===== src/rtl/id_stage_sb.sv =====
// id_stage_sb: instruction-decode stage between IF and EX.
// Decodes the 7-bit opcode, reads rd/rs from an internal N_REG x W_DATA register
// file and tracks outstanding destination writes with a per-register busy bit.
// Valid/ready handshakes on both sides; flush_i kills the input and the output register.
// Optional feature macro: ID_WB_BYPASS_EN -- forwards a same-cycle write-back into
// the hazard check and the operand read so a dependent instruction issues without
// waiting for the register-file update.
module id_stage_sb #(
  parameter int W_DATA = 32,
  parameter int W_PC   = 16,
  parameter int N_REG  = 16
) (
  input  logic              clk,
  input  logic              rst,
  input  logic [31:0]       inst_i,
  input  logic              inst_valid_i,
  output logic              inst_ready_o,
  input  logic [W_PC-1:0]   pc_value_i,
  input  logic              flush_i,
  input  logic              wb_i,
  input  logic [3:0]        wb_r_i,
  input  logic [W_DATA-1:0] wb_data_i,
  input  logic              ex_ready_i,
  output logic              ex_valid_o,
  output logic [5:0]        ctrl_o,
  output logic              immf_o,
  output logic [W_DATA-1:0] imm_value_o,
  output logic [W_DATA-1:0] rd_value_o,
  output logic [W_DATA-1:0] rs_value_o,
  output logic [W_PC-1:0]   pc_value_o,
  output logic [6:0]        opcode_o,
  output logic [3:0]        rd_addr_o,
  output logic              rsv_o,
  output logic              und_o
);

  localparam int         W_ADDR  = (N_REG > 1) ? $clog2(N_REG) : 1;
  localparam logic [4:0] N_REG_L = 5'(N_REG);
  localparam logic [6:0] OPC_NOP = 7'b0011110;

  // ctrl bit positions: {inte, logic, shift, ld, st, br}
  localparam int C_INTE  = 5;
  localparam int C_LOGIC = 4;
  localparam int C_SHIFT = 3;
  localparam int C_LD    = 2;
  localparam int C_ST    = 1;
  localparam int C_BR    = 0;

  typedef struct packed {
    logic              valid;
    logic [5:0]        ctrl;
    logic              immf;
    logic [W_DATA-1:0] imm;
    logic [W_DATA-1:0] rd_val;
    logic [W_DATA-1:0] rs_val;
    logic [W_PC-1:0]   pc;
    logic [6:0]        opc;
    logic [3:0]        rd;
    logic              rsv;
    logic              und;
  } issue_t;

  function automatic issue_t bubble();
    issue_t b;
    b     = '0;
    b.opc = OPC_NOP;
    return b;
  endfunction

  // Addresses at or above N_REG read as zero, are never busy and are never written.
  function automatic logic in_range(input logic [3:0] a);
    return {1'b0, a} < N_REG_L;
  endfunction

  // Instruction fields
  logic [6:0]  opc;
  logic        immf;
  logic [3:0]  rd_f;
  logic [3:0]  rs_f;
  logic [15:0] imm_f;
  assign opc   = inst_i[31:25];
  assign immf  = inst_i[24];
  assign rd_f  = inst_i[23:20];
  assign rs_f  = inst_i[19:16];
  assign imm_f = inst_i[15:0];

  logic              rd_ok, rs_ok, wb_ok;
  logic [W_ADDR-1:0] rd_idx, rs_idx, wb_idx;
  assign rd_ok  = in_range(rd_f);
  assign rs_ok  = in_range(rs_f);
  assign wb_ok  = wb_i & in_range(wb_r_i);
  assign rd_idx = rd_f[W_ADDR-1:0];
  assign rs_idx = rs_f[W_ADDR-1:0];
  assign wb_idx = wb_r_i[W_ADDR-1:0];

  logic [W_DATA-1:0] regfile [N_REG];
  logic [N_REG-1:0]  busy;
  issue_t            out_q;
  issue_t            issue_d;

  logic [5:0]        d_ctrl;
  logic              d_defined, d_rsv, d_und, d_uses;
  logic [W_DATA-1:0] d_imm;

  // Opcode decode into class bits, reservation and immediate extension.
  // NOTE: every signal written here gets a default first so no path leaves it unassigned (no latch).
  always_comb begin
    d_ctrl    = '0;
    d_defined = 1'b1;
    casez (opc)
      7'b0000???:                                      d_ctrl[C_INTE]  = 1'b1;
      7'b0001000, 7'b0001001, 7'b0001010,
      7'b0001100, 7'b0001101:                          d_ctrl[C_SHIFT] = 1'b1;
      7'b00100??:                                      d_ctrl[C_LOGIC] = 1'b1;
      7'b001011?:                                      d_ctrl          = '0;  // set class
      7'b0011000:                                      d_ctrl[C_LD]    = 1'b1;
      7'b0011001:                                      d_ctrl[C_ST]    = 1'b1;
      7'b001110?:                                      d_ctrl[C_BR]    = 1'b1;
      7'b001111?:                                      d_ctrl          = '0;  // nop-type
      default:                                         d_defined       = 1'b0;
    endcase
    d_rsv  = d_defined & (opc != 7'b0000100) & (opc[6:2] != 5'b00111);
    d_und  = ~d_defined;
    d_uses = d_ctrl[C_INTE] | d_ctrl[C_LOGIC] | d_ctrl[C_SHIFT] |
             d_ctrl[C_LD] | d_ctrl[C_ST] | d_rsv;
    if (d_ctrl[C_SHIFT]) d_imm = {{(W_DATA-16){1'b0}}, imm_f};
    else                 d_imm = {{(W_DATA-16){imm_f[15]}}, imm_f};
  end

  logic              busy_rd, busy_rs, hazard, accept;
  logic [W_DATA-1:0] rd_val, rs_val;

  // Operand read and hazard detection, optionally bypassing the current write-back.
  always_comb begin
    busy_rd = rd_ok & busy[rd_idx];
    busy_rs = rs_ok & busy[rs_idx];
    rd_val  = rd_ok ? regfile[rd_idx] : '0;
    rs_val  = rs_ok ? regfile[rs_idx] : '0;
`ifdef ID_WB_BYPASS_EN
    if (wb_ok && (wb_r_i == rd_f)) begin
      busy_rd = 1'b0;
      rd_val  = wb_data_i;
    end
    if (wb_ok && (wb_r_i == rs_f)) begin
      busy_rs = 1'b0;
      rs_val  = wb_data_i;
    end
`endif
    hazard = d_uses & (busy_rd | (~immf & busy_rs));
  end

  assign inst_ready_o = (~hazard & (~out_q.valid | ex_ready_i)) | flush_i;
  assign accept       = inst_valid_i & inst_ready_o & ~flush_i;

  // Assemble the would-be output register contents for an accepted instruction.
  always_comb begin
    issue_d        = bubble();
    issue_d.valid  = 1'b1;
    issue_d.ctrl   = d_ctrl;
    issue_d.immf   = immf;
    issue_d.imm    = d_imm;
    issue_d.rd_val = rd_val;
    issue_d.rs_val = rs_val;
    issue_d.pc     = pc_value_i;
    issue_d.opc    = opc;
    issue_d.rd     = rd_f;
    issue_d.rsv    = d_rsv;
    issue_d.und    = d_und;
  end

  // Output register: flush > accept > consume-to-bubble > hold.
  // NOTE: sequential state uses non-blocking assignments so every register samples pre-edge values.
  always_ff @(posedge clk or negedge rst) begin
    if (!rst)                  out_q <= bubble();
    else if (flush_i)          out_q <= bubble();
    else if (accept)           out_q <= issue_d;
    else if (ex_ready_i)       out_q <= bubble();
  end

  // Scoreboard: write-back clears, an accepted reserving instruction sets (set wins).
  always_ff @(posedge clk or negedge rst) begin
    if (!rst) begin
      busy <= '0;
    end else begin
      if (wb_ok)                    busy[wb_idx] <= 1'b0;
      if (accept && d_rsv && rd_ok) busy[rd_idx] <= 1'b1;
    end
  end

  // Register file write port.
  // NOTE: this storage is architecturally required to clear on reset, so it is built from resettable flops rather than RAM.
  always_ff @(posedge clk or negedge rst) begin
    if (!rst) begin
      for (int i = 0; i < N_REG; i++) regfile[i] <= '0;
    end else if (wb_ok) begin
      regfile[wb_idx] <= wb_data_i;
    end
  end

  assign ex_valid_o  = out_q.valid;
  assign ctrl_o      = out_q.ctrl;
  assign immf_o      = out_q.immf;
  assign imm_value_o = out_q.imm;
  assign rd_value_o  = out_q.rd_val;
  assign rs_value_o  = out_q.rs_val;
  assign pc_value_o  = out_q.pc;
  assign opcode_o    = out_q.opc;
  assign rd_addr_o   = out_q.rd;
  assign rsv_o       = out_q.rsv;
  assign und_o       = out_q.und;

endmodule


===== config.mk =====
export PLATFORM = asap7
export DESIGN_NAME = id_stage_sb
export DESIGN_NICKNAME = d
export VERILOG_FILES = /design/src/rtl/id_stage_sb.sv
export SDC_FILE = /design/constraint.sdc
export NUM_CORES = 1
export LEC_CHECK = 0
export BUFFER_PORTS_ARGS = -buffer_cell BUFx2_ASAP7_75t_R
export CORE_MARGIN = 2
export CORE_UTILIZATION = 65
export CORNER = BC
export DETAILED_ROUTE_END_ITERATION = 12
export PLACE_DENSITY_LB_ADDON = 0.15
export SKIP_LAST_GASP = 1
export SYNTH_ARGS = -nofsm -noshare
export SYNTH_HDL_FRONTEND = slang
export SYNTH_SLANG_ARGS = --single-unit
export TNS_END_PERCENT = 1

===== constraint.sdc =====
# times in ps, capacitances in fF
create_clock -name clk -period 650 [get_ports clk]
set_clock_uncertainty 20 [all_clocks]
set_input_delay 32.5 -clock clk [delete_from_list [all_inputs] [get_ports clk]]
set_output_delay 32.5 -clock clk [all_outputs]
set_load 5 [all_outputs]

==> reports/summary.txt, run 1 <==
Max Freq -> 2170 MHz
Logic pwr share -> 32.2%
Mean Syn Cell Area -> 0.130 um2
R2R setup slack -> 256 ps
Placement Cell Area -> 584 um2
CTS tree -> built
NetSw -> 1.48 mW
Skew-Pair Late Insertion Delay -> 76 ps
critical path class -> in2reg
gpl congestion -> 0.585
Detailed Route Iter0 Violations -> 1,700
final setup TNS -> 0 ps
full die area -> 1110 um2
asr flop ratio synth -> 100%
Tightest Pin Transition -> 369 ps
DP Wirelength -> 8730 um
largest net degree at the start of global routing -> 152
commonest non-fill, non-tap cell in the layout -> AO21x1
Hold Vio Cnt, Final -> 0
pwr/cell area -> 7010 nW/um2
Final #Nets -> 5,242
Initial Util -> 66.0%
CP dominant cell by count -> BUFx6f
antenna cell count -> 0
# H-tree levels -> 2
Int Power -> 2.90 mW
Total Routing Usage GR -> 16.8%
Reg2Reg Depth -> 7
area of the core -> 844 um2
most frequent cells in the layout -> 835 x AO21x1, 646 x DFFASRHQNx1, 646 x TIEHIx1, 571 x BUFx2, 419 x INVx1
Most used DFF post-synth -> DFFASRHQNx1
worst-path maximum fanout -> 125
status -> complete, but fails checks
clock-pin slew on the worst setup and hold paths -> 15 ps
Hold WS -> 5.44 ps
maxcap violations -> 0
Clock power frac -> 25.6%
Die Wd -> 33.3 um
Area growth, synth to finish -> 12.0%
Port Buffers -> 223
WP data required -> 684 ps
antenna viol nets, final -> 0
Lkg Pwr -> 311 nW
row cnt -> 107
first-pass GRT wire length -> 23,700 um
vias in the first global route -> 39,500
Final Cell Area -> 624 um2
sequential area share after synthesis -> 43.9%
layout cell share with drive strength beyond 1 -> 28.3%
DRC Markers -> 0
drt pass-1 iters -> 5
FF+latch count, synth -> 646
CTS Buf Count -> 35
Synth Warn # -> 1
area share of the leading cell type in the synthesized netlist -> 43.9%
crit-path max cell delay -> 73 ps
main area contributors after synthesis -> DFFASRHQNx1 44%, AO21x1 13%, OA211x2 8.0%, BUFx2 5.4%, AND3x1 5.4%
critical path capture point type -> flip-flop
sw frac -> 33.7%
largest area contributor in the netlist -> DFFASRHQNx1
# clock sinks -> 646
Critical R2R Launch -> busy[15]$_DFF_PN0_
final setup vio count -> 0
setup bufs post-CTS -> 0
Slew headroom -> -15.3%
hold path endpoint -> rd_addr_o[2]$_DFFE_PN0P_
terminus of the critical flop-to-flop path -> rs_value_o[7]$_DFFE_PN0P_
sequential power share -> 42.2%
Worst Setup Start Kind -> primary input
RSZ-0062 raised after global routing -> no
Bufs and invs on worst path -> 5
GRT Residual Overflow -> 0
hold path start -> inst_i[22]
Max clock buf depth -> 3
Critical-path top delay cell -> OA211x2
worst hold path cell count -> 2
Mapped Area -> 557 um2
Final WS setup -> 189 ps
crit share post-route -> 70.9%
synth unique cells -> 32
Data arrival, critical path -> 495 ps
Post-Syn Instances -> 4,274
total routed wirelength -> 16,300 um
worst-path cell chain -> BUFx4, INVx3, BUFx6f, BUFx16f, BUFx6f, OA211x2, OR3x1, AND3x1, AO21x1, OAI22x1
hold buffers post-CTS -> 348
Largest delay share family, worst path -> buffers and inverters
worst min path class -> in2reg
routed vias -> 46,600
minimum clock period -> 461 ps
I/O pin total -> 224
die height -> 33.3 um
Final Max Tran Viols -> 106
failing checks -> max-slew violations
detailed-route wire length per cell -> 2.99 um
Post-Place Worst Slack -> 172 ps
Worst IR Drop VDD -> 2.81 mV
routed vias/inst -> 8.55
clk root buf -> BUFx8
-- kinds of logic after synthesis --
| logic type | after synthesis | share of synthesized area [%] |
|---|---|---|
| other cells | 1 | 0.00785 |
| simple gates | 1369 | 21.5 |
| compound gates | 1404 | 25.4 |
| buf+inv | 854 | 9.11 |
| flops | 646 | 43.9 |
-- power groups by stage --
stage | clock network (mW) | logic [mW] | registers [mW]
after CTS | 1.11 | 1.37 | 1.84
after floorplan | 0 | 1.14 | 1.84
after global placement | 0 | 1.29 | 1.87
after detailed placement | 0 | 1.31 | 1.87
after global routing | 1.15 | 1.45 | 1.86
final | 1.12 | 1.41 | 1.85
-- per-stage QoR --
step                      power, mW  cells  utilization (%)
after CTS                      4.32   5444             73.9
after floorplan                2.98   4919                -
after global routing           4.47   5446             74.0
final                          4.38   5446             74.0
after detailed placement       3.18   5033             69.2
after global placement         3.16   5032             69.1
-- flip-flops by register name (all words and copies together), names as in the netlist --
| name | count |
|---|---|
| busy | 16 |
| ctrl_o | 6 |
| ex_valid_o | 1 |
| imm_value_o | 17 |
| immf_o | 1 |
| opcode_o | 7 |
| pc_value_o | 16 |
| rd_addr_o | 4 |
| rd_value_o | 32 |
| regfile | 512 |
| rs_value_o | 32 |
| rsv_o | 1 |
| und_o | 1 |
-- worst max-delay path by stage --
stage                           from                   endpoint  slack [ps]  cells past startpoint
final                     inst_i[16]  rs_value_o[5]$_DFFE_PN0P_         189                     10
after global routing      inst_i[20]               inst_ready_o         219                      8
after CTS                 inst_i[20]               inst_ready_o         237                      8
after detailed placement  inst_i[17]  rs_value_o[4]$_DFFE_PN0P_         172                      8
after global placement    inst_i[20]  rd_value_o[6]$_DFFE_PN0P_         137                      9
after floorplan           inst_i[20]               inst_ready_o         364                     10
-- routing by layer --
layer,routed length (um),GRT usage [%]
M2,4500,39.9
M3,7830,34.0
M4,3540,6.36
M5,387,2.34
M6,4,0.0165
M7,2,0.0250
-- worst register-to-register path, stage delays in order (launching register included) --
cell	delay (ps)
DFFASRHQNx1	52
AND2x2	20
AO21x1	16
AO222x2	30
OA22x2	21
AO221x2	51
AO21x2	99
OAI22x1	63
-- cells in the mapped netlist, types with 3 or more instances --
master       instances
AO22x2               3
NAND2x1            260
DFFASRHQNx1        646
INVx1              423
BUFx4f               5
OR2x2              157
OR3x1              155
AO21x1             836
BUFx3                4
NOR2x1             271
AOI22x1              4
OA21x2              11
AND2x2             168
AO32x1              88
OR4x1                6
BUFx6f               8
OAI22x1             36
OA22x2              33
AND3x1             343
BUFx2              413
OA211x2            384
AO21x2               3
AND4x1               5
-- cell type report --
| cell class | instances | area (um2) |
|---|---|---|
| Tie cell | 646 | 28.3 |
| Tap cell | 268 | 7.81 |
| Inverter | 424 | 18.6 |
| Fill cell | 4270 | 220 |
| Sequential cell | 646 | 245 |
| Multi-Input combinational cell | 2773 | 262 |
| Timing Repair Buffer | 626 | 48.3 |
| Clock inverter | 16 | 1.91 |
| Clock buffer | 47 | 12.6 |
Power figures use the tool's default switching activity.
==> inputs of run 2 (changes only) <==
--- a/config.mk
+++ b/config.mk
@@ -7,7 +7,7 @@
 export LEC_CHECK = 0
 export BUFFER_PORTS_ARGS = -buffer_cell BUFx2_ASAP7_75t_R
 export CORE_MARGIN = 2
-export CORE_UTILIZATION = 65
+export CORE_UTILIZATION = 56
 export CORNER = BC
 export DETAILED_ROUTE_END_ITERATION = 12
 export PLACE_DENSITY_LB_ADDON = 0.15
==> constraint.sdc (replaced) <==
# times in ps, capacitances in fF
create_clock -name clk -period 421 [get_ports clk]
set_clock_uncertainty 20 [all_clocks]
set_input_delay 21.05 -clock clk [delete_from_list [all_inputs] [get_ports clk]]
set_output_delay 21.05 -clock clk [all_outputs]
set_load 5 [all_outputs]
==> run 2 against run 1 <==
Compared with the run above:
- the run now ends clean
- cell count increased by 3.5%
- die area is 14% higher
- worst hold slack lost 3.0 ps
- clock-buffer cell count rose by 7
- sequential share of layout area down 0.97 points
- critical path depth is 2 lower
- total power rose by 56%
- sequential cell count did not move
- via count grew 1.1%
- combinational power increased by 56%
- critical endpoint is now inst_ready_o
- largest cell class unchanged
- largest power group unchanged
==> reports/summary.txt, run 2 (synthesis results as in run 1) <==
Skew-Pair Late Insertion Delay -> 76 ps
Tightest Pin Transition -> 288 ps
routed vias/inst -> 8.35
largest net degree at the start of global routing -> 228
Die Wd -> 35.5 um
Initial Util -> 56.5%
area of the core -> 986 um2
DRC Markers -> 0
max reg flops -> 512
Port Buffers -> 223
I/O pin total -> 224
Lkg Pwr -> 323 nW
Worst Setup Start Kind -> flip-flop
WP data required -> 380 ps
critical path class -> reg2out
Total Routing Usage GR -> 15.5%
pwr/cell area -> 10,700 nW/um2
layout cell share with drive strength beyond 1 -> 30.6%
minimum clock period -> 366 ps
commonest non-fill, non-tap cell in the layout -> AO21x1
CTS Buf Count -> 36
Critical R2R Launch -> busy[15]$_DFF_PN0_
routed vias -> 47,100
most frequent cells in the layout -> 835 x AO21x1, 692 x BUFx2, 646 x DFFASRHQNx1, 646 x TIEHIx1, 419 x INVx1
sw frac -> 33.0%
drt pass-1 iters -> 6
Setup crit start -> busy[14]$_DFF_PN0_
CTS tree -> built
crit share post-route -> 86.8%
Most flops, register -> regfile
sequential power share -> 41.6%
worst min path class -> in2reg
# clock sinks -> 646
DP Wirelength -> 9410 um
maxcap violations -> 0
hold path start -> wb_data_i[1]
Clock power frac -> 26.2%
Max clock buf depth -> 3
gpl congestion -> 0.580
final setup vio count -> 0
Area growth, synth to finish -> 14.8%
first-pass GRT wire length -> 24,600 um
Hold WS -> 2.49 ps
full die area -> 1260 um2
antenna viol nets, final -> 0
FILL cells -> 5,089
critical path capture point type -> primary output
Final #Nets -> 5,413
die height -> 35.5 um
Worst IR Drop VDD -> 6.44 mV
crit-path max cell delay -> 50 ps
Logic pwr share -> 32.2%
row cnt -> 116
worst-path maximum fanout -> 27
clock-pin slew on the worst setup and hold paths -> 23 ps
NetSw -> 2.26 mW
Data arrival, critical path -> 324 ps
Hold Vio Cnt, Final -> 0
vias in the first global route -> 39,800
total power -> 6.85 mW
Slew headroom -> 10.1%
antenna cell count -> 0
total routed wirelength -> 17,000 um
detailed-route wire length per cell -> 3.02 um
Detailed Route Iter0 Violations -> 1,586
Reg2Reg Depth -> 9
GRT Residual Overflow -> 0
Final Max Tran Viols -> 0
Critical-path top delay cell -> DFFASRHQNx1
clk root buf -> BUFx8
status -> complete, no violations
Max Freq -> 2740 MHz
Int Power -> 4.59 mW
RSZ-0062 raised after global routing -> no
worst hold path cell count -> 6
# H-tree levels -> 2
final setup TNS -> 0 ps
worst-path cell chain -> NAND2x1, OA211x2, OA33x2, NAND3x1, AO221x2, BUFx3, OA21x2, BUFx2
-- run 2: worst max-delay path: cells and delay by family (launching register included) --
family / cells / cell delay, ps
AO/OA/AOI/OAI: 4 / 119
buffers and inverters: 2 / 50
AND/OR/NAND/NOR: 2 / 26
flip-flops: 1 / 50
-- run 2: power groups by stage --
stage                     Clock (mW)  Combinational, mW  Sequential, mW
final                           1.80               2.20            2.85
after global routing            1.85               2.28            2.87
after CTS                       1.80               2.16            2.85
after detailed placement           0               2.03            2.88
after global placement             0               2.02            2.88
after floorplan                    0               1.76            2.84
-- run 2: what timing repair did --
item,CTS,global route
hold buffers,469,1
hold endpoints to repair,838,1
setup buffers,0,0
setup endpoints to repair,0,3
-- run 2: per-layer routing --
layer  track usage (%)  up-vias  part of all wire (%)  wire length, um
M3                31.1     5174                    48             8110
M6                   0        0                 0.018                3
M1                   -    16000                     -                -
M2                37.1    25500                    31             5220
M7                   0        -                     0                0
M5                1.80        8                   1.8              312
M4                5.80      324                    20             3390
-- run 2: final cells by class --
class | count | area [um2] | area share (%)
repair buffers | 796 | 62.6 | 9.78
multi-input cells | 2773 | 262 | 40.9
clock buffers | 54 | 14.2 | 2.22
tie cells | 646 | 28.3 | 4.41
flip-flops and latches | 646 | 245 | 38.3
clock inverters | 9 | 0.977 | 0.153
well taps | 291 | 8.49 | 1.33
inverters | 424 | 18.6 | 2.91
-- run 2: per-stage QoR --
stage	utilization (%)	cells	setup slack [ps]	instance area, um2
floorplan	-	4919	146	586
global placement	59.8	5104	53.8	590
detailed placement	59.8	5104	50.2	590
CTS	64.8	5636	53.4	639
global route	64.9	5639	45.4	640
finish	64.9	5639	55.5	640
-- run 2: path summary, 6_finish.rpt --
check,slack (ps),endpoint
worst max-delay path,55,inst_ready_o
worst min-delay path,2,regfile[161]$_DFFE_PN0P_
worst max register to register,95,pc_value_o[10]$_DFFE_PN0P_
worst min register to register,19,rs_value_o[2]$_DFFE_PN0P_
max in group asynchronous,149,imm_value_o[2]$_DFFE_PN0P_
min in group asynchronous,3,regfile[454]$_DFFE_PN0P_
==> inputs of run 3 (changes only) <==
--- a/config.mk
+++ b/config.mk
@@ -7,7 +7,7 @@
 export LEC_CHECK = 0
 export BUFFER_PORTS_ARGS = -buffer_cell BUFx2_ASAP7_75t_R
 export CORE_MARGIN = 2
-export CORE_UTILIZATION = 56
+export CORE_UTILIZATION = 45
 export CORNER = BC
 export DETAILED_ROUTE_END_ITERATION = 12
 export PLACE_DENSITY_LB_ADDON = 0.15
==> run 3 against run 2 <==
Compared with the run above:
- via count down 0.63%
- combinational power hardly changed
- worst setup slack lost 36 ps
- non-clock buffer count up 19
- routed wire length is 5.0% higher
- clock power increased by 4%
- critical endpoint unchanged
- largest cell class unchanged
==> reports/summary.txt, run 3 (synthesis results as in run 1) <==
CTS Buf Count -> 37
worst min path class -> in2reg
Hold Vio Cnt, Final -> 0
Int Power -> 4.63 mW
Final #Nets -> 5,433
worst-path maximum fanout -> 68
vias in the first global route -> 39,200
Worst IR Drop VDD -> 4.05 mV
Bufs and invs on worst path -> 2
Die Wd -> 39.2 um
Max clock buf depth -> 3
max reg flops -> 512
area of the multi-input gates -> 262 um2
WP data required -> 380 ps
area of the core -> 1220 um2
sw frac -> 33.2%
final setup TNS -> 0 ps
Clock power frac -> 27.0%
Skew-Pair Late Insertion Delay -> 77 ps
gpl congestion -> 0.569
Critical-path top delay cell -> DFFASRHQNx1
# clock sinks -> 646
pwr/cell area -> 10,800 nW/um2
Port Buffers -> 223
drt pass-1 iters -> 5
NetSw -> 2.30 mW
status -> complete, no violations
minimum clock period -> 401 ps
fin util -> 52.5%
crit share post-route -> 95.3%
Hold WS -> 5.23 ps
antenna cell count -> 0
Detailed Route Iter0 Violations -> 1,389
FILL cells -> 6,392
Tightest Pin Transition -> 299 ps
DRC Markers -> 0
full die area -> 1540 um2
DP Wirelength -> 9990 um
hold buffers post-CTS -> 501
worst-path cell chain -> AND2x2, AO21x1, AO222x2, OA22x2, AO221x2, BUFx3, OA21x2, BUFx2
Area growth, synth to finish -> 15.2%
Slew headroom -> 6.54%
clk root buf -> BUFx8
Total Routing Usage GR -> 13.4%
GRT Residual Overflow -> 0
total routed wirelength -> 17,900 um
most frequent cells in the layout -> 835 x AO21x1, 722 x BUFx2, 646 x DFFASRHQNx1, 646 x TIEHIx1, 419 x INVx1
Worst Setup Start Kind -> flip-flop
largest net degree at the start of global routing -> 129
critical path capture point type -> primary output
crit-path max cell delay -> 50 ps
maxcap violations -> 0
clock-pin slew on the worst setup and hold paths -> 14 ps
RSZ-0062 raised after global routing -> no
Sequential Area -> 245 um2
Largest delay share family, worst path -> compound AO/OA/AOI/OAI gates
post_cts resized -> 0
row cnt -> 129
layout cell share with drive strength beyond 1 -> 30.9%
die height -> 39.2 um
Max Freq -> 2490 MHz
CTS tree -> built
final setup vio count -> 0
Logic pwr share -> 31.9%
first-pass GRT wire length -> 25,400 um
routed vias/inst -> 8.22
routed vias -> 46,800
commonest non-fill, non-tap cell in the layout -> AO21x1
I/O pin total -> 224
antenna viol nets, final -> 0
Final Max Tran Viols -> 0
# H-tree levels -> 2
Data arrival, critical path -> 360 ps
Most flops, register -> regfile
Initial Util -> 45.6%
critical path class -> reg2out
setup bufs post-CTS -> 0
Lkg Pwr -> 324 nW
detailed-route wire length per cell -> 3.14 um
sequential power share -> 41.1%
## run 3: changes by cell type in the layout (fill, tap and decap cells not counted), sizes merged
| cell | delta |
|---|---|
| BUF | +17 |
| INV | +6 |
## run 3: power groups by stage
stage	clock (mW)	combinational (mW)	sequential [mW]
floorplan	0	1.76	2.84
detailed placement	0	2.04	2.88
global route	1.94	2.29	2.87
CTS	1.88	2.18	2.85
global placement	0	2.03	2.89
finish	1.87	2.21	2.85
## run 3: layout make-up
| class | count | share of cell area (%) |
|---|---|---|
| Tie cell | 646 | 4.40 |
| Timing Repair Buffer | 815 | 9.81 |
| Multi-Input combinational cell | 2773 | 40.8 |
| Clock buffer | 52 | 2.24 |
| Clock inverter | 15 | 0.245 |
| Inverter | 424 | 2.91 |
| Tap cell | 323 | 1.47 |
| Sequential cell | 646 | 38.1 |
## run 3: routing by layer
metal	GRT usage, %	part of all wire, %	up-vias	wire length, um
M4	3.93	15	210	2720
M7	0	0	-	0
M5	1.28	1.4	0	242
M2	33.3	36	26400	6400
M3	27.0	48	4141	8520
M6	0	0	0	0
M1	-	-	16100	-
## run 3: worst reg2reg max path, delay by kind of cell, from the launching register on
family / cells / stage delay, ps
compound gates: 6 / 181
flops: 1 / 49
buf+inv: 2 / 54
simple gates: 1 / 21
## run 3: path summary, 6_finish.rpt
path | from | to | slack, ps | cells after the start
setup / recovery | busy[15]$_DFF_PN0_ | inst_ready_o | 20 | 8
hold / removal | inst_i[21] | busy[4]$_DFF_PN0_ | 5 | 5
setup reg to reg | busy[7]$_DFF_PN0_ | imm_value_o[4]$_DFFE_PN0P_ | 79 | 9
hold reg to reg | rs_value_o[0]$_DFFE_PN0P_ | rs_value_o[0]$_DFFE_PN0P_ | 19 | 1
max in group asynchronous | rst | regfile[483]$_DFFE_PN0P_ | 175 | 8
min in group asynchronous | rst | regfile[369]$_DFFE_PN0P_ | 11 | 7
## run 3: per-stage QoR
stage | cell area [um2] | power (mW) | cells | worst slack, ps
5_1_grt | 642 | 7.11 | 5694 | 4.25
3_3_place_gp | 590 | 4.92 | 5126 | 64.0
4_1_cts | 642 | 6.90 | 5694 | 11.6
2_1_floorplan | 586 | 4.60 | 4919 | 146
6_report | 642 | 6.93 | 5694 | 19.9
3_5_place_dp | 590 | 4.93 | 5126 | 60.3
